[config.mk]
export PLATFORM = ihp-sg13g2
export DESIGN_NAME = alu_shift_seq
export DESIGN_NICKNAME = d
export VERILOG_FILES = /design/src/rtl/alu_shift_seq.sv
export SDC_FILE = /design/constraint.sdc
export NUM_CORES = 1
export LEC_CHECK = 0
export BUFFER_PORTS_ARGS = -buffer_cell sg13g2_buf_2
export CAP_MARGIN = 0
export CORE_ASPECT_RATIO = 1.75
export CORE_MARGIN = 18
export CORE_UTILIZATION = 46
export DETAILED_ROUTE_END_ITERATION = 10
export PLACE_DENSITY_LB_ADDON = 0.15
export SKIP_CTS_REPAIR_TIMING = 1
export SLEW_MARGIN = 20
export SYNTH_ARGS = -nofsm -noshare
export SYNTH_HDL_FRONTEND = slang
export SYNTH_SLANG_ARGS = --single-unit
[constraint.sdc]
create_clock -name clk -period 1.1 [get_ports clk]
set_input_delay 0.11 -clock clk [delete_from_list [all_inputs] [get_ports clk]]
set_output_delay 0.11 -clock clk [all_outputs]
set_load 0.1 [all_outputs]
[src/rtl/alu_shift_seq.sv]
// alu_shift_seq: sequential shifter that moves Result one bit per clock for SLL/SRL/SRA/ROTR,
// with start/kill handshake and a one-cycle done pulse.
module alu_shift_seq (
   input  logic        clk,
   input  logic        reset,
   input  logic        start,
   input  logic        kill,
   input  logic [31:0] A,
   input  logic [31:0] B,
   input  logic [1:0]  op,
   output logic [31:0] Result,
   output logic        busy,
   output logic        done
);
   typedef enum logic [1:0] {IDLE, SHIFT, DONE} state_t;
   state_t      r_state, w_next;
   logic [4:0]  r_cnt;
   logic [1:0]  r_op;
   logic        r_sign;
   logic        w_accept;
   logic [31:0] w_step;
   logic        w_unused;
   assign w_unused = ^A[31:5];
   // kill outranks start in every state, so a killed edge never loads a new operation
   assign w_accept = start && !kill && r_state != SHIFT;
   assign busy = r_state == SHIFT;
   assign done = r_state == DONE;
   always_comb begin
      w_step = r_op == 2'b00 ? {Result[30:0], 1'b0}    :
               r_op == 2'b01 ? {1'b0, Result[31:1]}    :
               r_op == 2'b11 ? {r_sign, Result[31:1]}  :
                               {Result[0], Result[31:1]};
   end
   always_comb begin
      w_next = r_state;
      if (kill && r_state != IDLE)
         w_next = IDLE;
      else if (w_accept)
         w_next = A[4:0] == 5'd0 ? DONE : SHIFT;
      else if (r_state == SHIFT && r_cnt == 5'd1)
         w_next = DONE;
      else if (r_state == DONE)
         w_next = IDLE;
   end
   always_ff @(posedge clk or posedge reset) begin
      if (reset)
         r_state <= IDLE;
      else
         r_state <= w_next;
   end
   always_ff @(posedge clk or posedge reset) begin
      if (reset) begin
         Result <= 32'd0;
         r_cnt  <= 5'd0;
         r_op   <= 2'd0;
         r_sign <= 1'b0;
      end else if (w_accept) begin
         Result <= B;
         r_cnt  <= A[4:0];
         r_op   <= op;
         r_sign <= B[31];
      end else if (r_state == SHIFT && !kill) begin
         Result <= w_step;
         r_cnt  <= r_cnt - 5'd1;
      end
   end
endmodule

; ---- After elaboration in Yosys (flattened, before gate mapping)
; Index checks and enable logic that the tools add are counted.
; W data, S select, Z words.
[totals]
out_inout_bits = 34
reg_bits = 42
input_bits = 70
[op_classes]
n_mux = 12
eq_ne = 6
n_reduce_logical = 11
n_addsub = 1
[ops]
columns = cell, count
row1 = $mux W32, 5
row2 = $mux W2, 5
row3 = $mux W5, 2
row4 = $eq A5 B1 Y1 const B, 1
row5 = $logic_and A1 B1 Y1, 5
row6 = $logic_not A5 Y1, 1
row7 = $sub A5 B1 Y5 const B, 1
row8 = $eq A2 B1 Y1 const B, 2
row9 = $eq A2 B2 Y1 const B, 2
row10 = $reduce_bool A2 Y1, 2
row11 = $reduce_bool A4 Y1, 1
row12 = $logic_not A2 Y1, 1
row13 = $ne A2 B1 Y1 const B, 1
row14 = $logic_not A1 Y1, 1

; ---- Depth between registers and ports, before layout
; Gate-level depths: netlist of run 1.
[logic_depth]
ltp_word = 6
ltp_mapped = 7
ltp_nobuf = 5

; ---- Worst setup path after synthesis of run 1
; Ideal clock, no wire load.
[synth_timing]
kind = register -> register
start = register r_state[1]
end = register r_state[0]
t_required_ns = 0.977
path_slack_ns = 0.162
setup_time_ns = 0.123
period_less_slack_ns = 0.938
stages_incl_launch_ff = 7
t_arrival_ns = 0.815
path_buffers = 1
cell_sequence = dfrbpq_1 nand2b_2 inv_1 buf_4 and4_1 nand3b_1 a21oi_1
[synth_between]
elab_chain_len = 5
[synth_rtl]
columns = element, line_no
row1 = "start, declared", 16  ; state_t r_state, w_next;
row2 = "start signal, assigned", 49  ; r_state <= w_next;
row3 = $eq A2 B1 Y1 *, n/a
row4 = named net busy, 12  ; output logic busy,
row5 = $logic_and A1 B1 Y1 *, 40  ; else if (r_state == SHIFT && r_cnt == 5'd1)
row6 = $mux W2, 40
row7 = $mux W2, 38  ; else if (w_accept)
row8 = $mux W2, 36  ; if (kill && r_state != IDLE)
; Mark *: on every way through the listed nets, which the timed path passes. The rest lies on a longest branch.
; A chain may end at the register's enable or synchronous reset.

; ---- Worst setup path after layout of run 1
[layout_timing]
start = register r_state[1]
end = register Result[15]
[layout_between]
elab_chain_len = 3
[layout_rtl]
columns = element, line_no
row1 = $ne A2 B1 Y1 / $eq A2 B1 Y1 (equally long branches), "25, 62"
row2 = $logic_and A1 B1 Y1 (on tied branches), "25, 62"
row3 = $mux W32 / $reduce_bool A2 Y1 (equally long branches), n/a
row4 = "end signal, assigned", 63  ; Result <= w_step;
row5 = "end, declared", 11  ; output logic [31:0] Result,
; Several ways; a longest one is shown, not always the timed one.

==> results.py, run 1 <==
metrics = {
    "clock_network": {
        "clock_latency_ns": 0.23,
        "h-tree-depth": 3,
        "clockRootBuffer": "buf_4",
        "numCtsBuffers": 9,
        "clk_pin_slew_ns": 0.05,
        "clockBufferDepth": 2,
        "cts.sink_count": 42,
        "cts_tree": "done",
    },
    "power_and_ir_drop": {
        "power_frac_clock": 0.113,
        "p_per_area_nw_per_um2": 1050,
        "power_frac_seq": 0.480,
        "combPwrFrac": 0.407,
        "switchingPower_w": 0.00244,
        "p_leak_nw": 263,
        "swShare": 0.400,
        "power.total_w": 0.00611,
        "intPower_w": 0.00367,
        "peakVddDrop_mv": 10.8,
    },
    "routing": {
        "wire_per_inst_um": 26.3,
        "drt_pass1_iterations": 4,
        "drtAntennaViolNets": 0,
        "drc_errors": 0,
        "metal4WireLength_um": 460,
        "wl_um": 11000,
        "via_count": 2579,
        "routed_via_density": 6.17,
        "route.metal3.wl_um": 4150,
        "first_iter_violations": 171,
        "drt-metal2-wl_um": 6380,
    },
    "worst_setup_path": {
        "slowest_stage": "dfrbpq_1",
        "critPathKind": "reg -> reg",
        "start_kind": "flip-flop",
        "endpoint_kind": "flip-flop",
        "critical_path.max_stage_delay_ns": 0.19,
        "arrival_ns": 1.16,
        "crit_chain": "nand2b_2 -> buf_1 -> a21oi_2 -> buf_8 -> buf_1 -> o21ai_1 -> o21ai_1",
        "crit_buf_inv": 3,
        "cpLargestDelayFamily": "buffers and inverters",
        "required_ns": 1.19,
        "crit_path_max_fanout": 8,
    },
    "hold_path": {
        "holdCritPathClass": "in -> reg",
    },
    "logic_synthesis": {
        "synth-seq-cells": 42,
        "ys_top_cells_by_count": "75 x o21ai_1, 42 x dfrbpq_1, 35 x nor2b_1",
        "synth_top_area_frac": 0.460,
        "synthTopCellsByArea": "dfrbpq_1 46%, o21ai_1 15%, a221oi_1 10%",
        "synthFlopType": "dfrbpq_1",
        "synth_area_um2": 4480,
        "synth_warnings": 1,
        "avgSynthCellArea_um2": 15.4,
        "synthDistinctLibCells": 25,
        "yosysSeqAreaShare": 0.460,
        "synth.net_count": 360,
        "yosysMostFrequentCell": "o21ai_1",
        "syn-instance-count": 290,
        "yosys.area.top_type": "dfrbpq_1",
    },
    "die": {
        "die_x_um": 111,
        "core_area_um2": 9500,
        "boundaryPins": 104,
        "nWellTaps": 0,
        "start_util": 0.471,
        "row_count": 34,
        "die_y_um": 166,
        "dieArea_um2": 18400,
    },
    "placed_design": {
        "dp_hpwl_um": 8600,
        "port_buffers": 76,
        "post-place-cells": 392,
        "dp_slack_ns": 0.0380,
        "gp_congestion": 0.517,
    },
    "layout": {
        "layout-drive-gt1-share": 0.292,
        "antenna_cells": 0,
        "finalNonFillerCells": 418,
        "area_growth_pct": 30.3,
        "fill_cells": 535,
        "fin_nets": 484,
    },
    "status": {
        "outcome": "finished, final reports clean",
    },
    "timing": {
        "worst_slew_margin_rel": 0.882,
        "drv_fanout": 0,
        "worst_pin_slew_ns": 0.296,
        "fin_crit_sh": 0.970,
        "maxSlewViolCount": 0,
        "setup_viol": 0,
        "worst_slack_ns": 0.0328,
        "fin_skew_ns": 0.00764,
        "fmax_mhz": 937,
        "period_minus_slack_ns": 1.07,
        "hold_viol": 0,
    },
    "grt": {
        "grt_use_metal4": 0,
        "busiest_layer": "Metal2",
        "grt_util_metal3": 0.107,
        "grt_pass1_vias": 2493,
        "grt.overflow.total": 0,
        "grt_pass1_wl_um": 16600,
        "grt_max_degree": 9,
        "antenna_found_initial": 0,
        "gr-usage-all-layers": 0.0821,
        "metal2_usage": 0.238,
    },
    "flow_run": {
        "cap_violations": 0,
    },
}
[layer usage]
layer   part of all wire  vias up
Metal1                 -     1343
Metal2              0.58     1143
Metal3              0.38       91
Metal4             0.042        2
Metal5           0.00027        -
[cell families after synthesis]
family	after synthesis	share of synthesized area
AND/OR/NAND/NOR	92	0.176
multiplexers	3	0.0122
buffers and inverters	34	0.0705
AO/OA/AOI/OAI	119	0.282
flip-flops	42	0.460
[flip-flops by register name (all words and copies together), names as in the netlist]
name     count
Result      32
r_cnt        5
r_op         2
r_sign       1
r_state      2
[final cells by class]
type                       count  area (µm²)  share of cell area
sequential                    42        2060               0.353
clock buffer                   9         131              0.0224
inverter                       7        39.9             0.00684
multi-input combinational    214        2110               0.361
clock inverter                 6        32.7             0.00560
timing repair buffer         140        1460               0.251
[worst paths after layout]
kind / end / from / slack, ns / depth (start not counted)
max: Result[15] / r_state[1] / 0.03 / 7
min: r_op[0] / op[0] / 0.07 / 2
max reg2reg: Result[15] / r_state[1] / 0.03 / 7
min reg2reg: Result[20] / Result[20] / 0.32 / 2
max in group asynchronous: Result[15] / reset / 0.54 / 4
min in group asynchronous: Result[25] / reset / 0.25 / 2
[cells in the final DEF (no fill, tap or decap), drive strengths merged]
cell type	n
buf	149
o21ai	75
dfrbpq	42
nor2b	35
nand2	34
a221oi	31
inv	13
nor2	8
a21oi	8
nand2b	4
mux2	3
nand3	3
a22oi	3
nor3	2
a21o	2
nor4	2
and4	1
nand3b	1
or2	1
and3	1
[power groups by stage]
stage	sequential (W)	clock, W	combinational (W)
6_report	0.00293	0.000691	0.00249
5_1_grt	0.00298	0.000758	0.00264
4_1_cts	0.00293	0.000698	0.00246
3_5_place_dp	0.00295	0	0.00245
3_3_place_gp	0.00295	0	0.00242
2_1_floorplan	0.00403	0	0.000735
[stage by stage]
stage,TNS [ns],hold slack [ns],util,instance area [µm²]
2_1_floorplan,0,0.163,-,4480
3_3_place_gp,0,0.294,0.579,5500
3_5_place_dp,0,0.303,0.579,5500
4_1_cts,-0.0896,0.0622,0.596,5670
5_1_grt,-0.0769,0.0504,0.614,5830
6_report,0,0.0715,0.614,5830
Note: power is estimated with default switching activity, not from simulation.
==> inputs of run 2 (changes only) <==
--- a/config.mk
+++ b/config.mk
@@ -11,7 +11,8 @@
 export CORE_MARGIN = 18
 export CORE_UTILIZATION = 46
 export DETAILED_ROUTE_END_ITERATION = 10
-export PLACE_DENSITY_LB_ADDON = 0.15
+export PLACE_DENSITY = 0.83
+export REMOVE_ABC_BUFFERS = 1
 export SKIP_CTS_REPAIR_TIMING = 1
 export SLEW_MARGIN = 20
 export SYNTH_ARGS = -nofsm -noshare
==> run 2 against run 1 <==
Effect of this change:
- critical path depth up 1
- non-clock buffer count down 2
- flip-flop and latch count unchanged
- clock skew up 0.00052 ns
- die area unchanged
- routed wire length down 2.0%
- largest power group unchanged
==> results.py, run 2 (synthesis gave the netlist of run 1 again) <==
metrics = {
    "timing": {
        "worst_pin_slew_ns": 0.263,
        "period_minus_slack_ns": 1.05,
        "maxSlewViolCount": 0,
        "drv_fanout": 0,
        "fin_skew_ns": 0.00816,
        "fin_crit_sh": 0.950,
        "hold_viol": 0,
        "setup_viol": 0,
        "worst_slew_margin_rel": 0.895,
        "fmax_mhz": 957,
        "fin_tns_setup_ns": 0,
    },
    "grt": {
        "gr-usage-all-layers": 0.0811,
        "grt.overflow.total": 0,
        "grt_pass1_vias": 2492,
        "grt_max_degree": 9,
        "grt_pass1_wl_um": 16500,
        "antenna_found_initial": 0,
    },
    "worst_setup_path": {
        "critical_path.max_stage_delay_ns": 0.19,
        "worstReg2RegStart": "r_state[1]",
        "endpoint_kind": "flip-flop",
        "crit_end": "Result[2]",
        "critPathKind": "reg -> reg",
        "worst_path_most_repeated_cell": "buf_8",
        "required_ns": 1.20,
        "reg2reg_depth": 8,
        "start_kind": "flip-flop",
        "crit_chain": "nand2b_2 -> buf_8 -> buf_8 -> nand2_2 -> buf_8 -> buf_4 -> o21ai_1 -> o21ai_1",
        "crit_path_max_fanout": 7,
        "r2r-end": "Result[2]",
        "arrival_ns": 1.15,
        "r2r_slack_ns": 0.05,
        "crit_start": "r_state[1]",
        "slowest_stage": "dfrbpq_2",
    },
    "die": {
        "nWellTaps": 0,
        "start_util": 0.471,
        "row_count": 34,
        "core_area_um2": 9500,
        "dieArea_um2": 18400,
        "die_x_um": 111,
        "die_y_um": 166,
        "boundaryPins": 104,
    },
    "status": {
        "outcome": "finished, final reports clean",
    },
    "flow_run": {
        "cap_violations": 0,
    },
    "layout": {
        "multi_input_area_um2": 2110,
        "final_common_cell": "buf_2",
        "largest_reg_flops": 32,
        "seq_area_um2": 2060,
        "fin_nets": 482,
        "mostFrequentLayoutCells": "94 x buf_2, 75 x o21ai_1, 40 x dfrbpq_1",
        "regMostFlops": "Result",
        "fill_cells": 522,
        "finalNonFillerCells": 416,
        "layout-drive-gt1-share": 0.308,
        "antenna_cells": 0,
        "area_growth_pct": 29.6,
        "top_regs": "Result (32), r_cnt (5)",
    },
    "clock_network": {
        "h-tree-depth": 3,
        "clock_latency_ns": 0.24,
        "clockRootBuffer": "buf_4",
        "cts.sink_count": 42,
        "clk_pin_slew_ns": 0.04,
        "clockBufferDepth": 2,
        "cts_tree": "done",
        "numCtsBuffers": 9,
    },
    "placed_design": {
        "gp_congestion": 0.497,
        "post-place-cells": 392,
        "dp_hpwl_um": 8400,
        "port_buffers": 76,
    },
    "routing": {
        "drtAntennaViolNets": 0,
        "first_iter_violations": 198,
        "wl_um": 10800,
        "via_count": 2560,
        "wire_per_inst_um": 25.9,
        "drt_pass1_iterations": 4,
        "routed_via_density": 6.15,
        "drc_errors": 0,
    },
    "power_and_ir_drop": {
        "p_per_area_nw_per_um2": 1050,
        "power.total_w": 0.00612,
        "p_leak_nw": 269,
        "peakVddDrop_mv": 6.34,
    },
    "hold_path": {
        "holdCritPathClass": "in -> reg",
        "hold_path.startpoint": "kill",
    },
}
-- run 2: cell types whose count changed in the layout (fill, tap and decap cells not counted), sizes merged --
cell,delta
buf,-2
-- run 2: worst min-delay path by stage --
stage	cells after the start	end
6_report	2	r_state[0]
5_1_grt	2	r_state[0]
4_1_cts	2	r_state[0]
3_5_place_dp	2	r_state[0]
3_3_place_gp	2	r_state[0]
2_1_floorplan	1	r_state[0]
-- run 2: final cells by class --
type,instances,share of cell area
inverter,7,0.00657
timing repair buffer,138,0.246
sequential,42,0.355
multi-input combinational,214,0.364
clock inverter,6,0.00563
clock buffer,9,0.0225
-- run 2: where the power goes --
group	switching, W	internal, W
registers	0.000284	0.00264
clock network	0.000375	0.000317
logic	0.00178	0.000720
-- run 2: through the flow --
stage / cell area (µm²) / util / setup slack [ns] / hold WS, ns
floorplan: 4200 / - / -1.13 / 0.163
global placement: 5430 / 0.572 / 0.0457 / 0.278
detailed placement: 5430 / 0.572 / -0.000469 / 0.280
CTS: 5600 / 0.589 / -0.0989 / 0.0331
global route: 5800 / 0.610 / -0.0177 / 0.0116
finish: 5800 / 0.610 / 0.0549 / 0.0432
-- run 2: routing by layer --
metal   up-vias  track usage  routed length, µm
Metal2     1149        0.239               6210
Metal4        0      0.00618                702
Metal1     1334            -                  -
Metal3       77       0.0984               3860
Metal5        -            0                  0
-- run 2: worst max-delay path, delay by kind of cell, from the launching register on --
kind / cells / cell delay, ns
buf+inv: 4 / 0.37
simple gates: 2 / 0.17
flops: 1 / 0.19
compound gates: 2 / 0.18
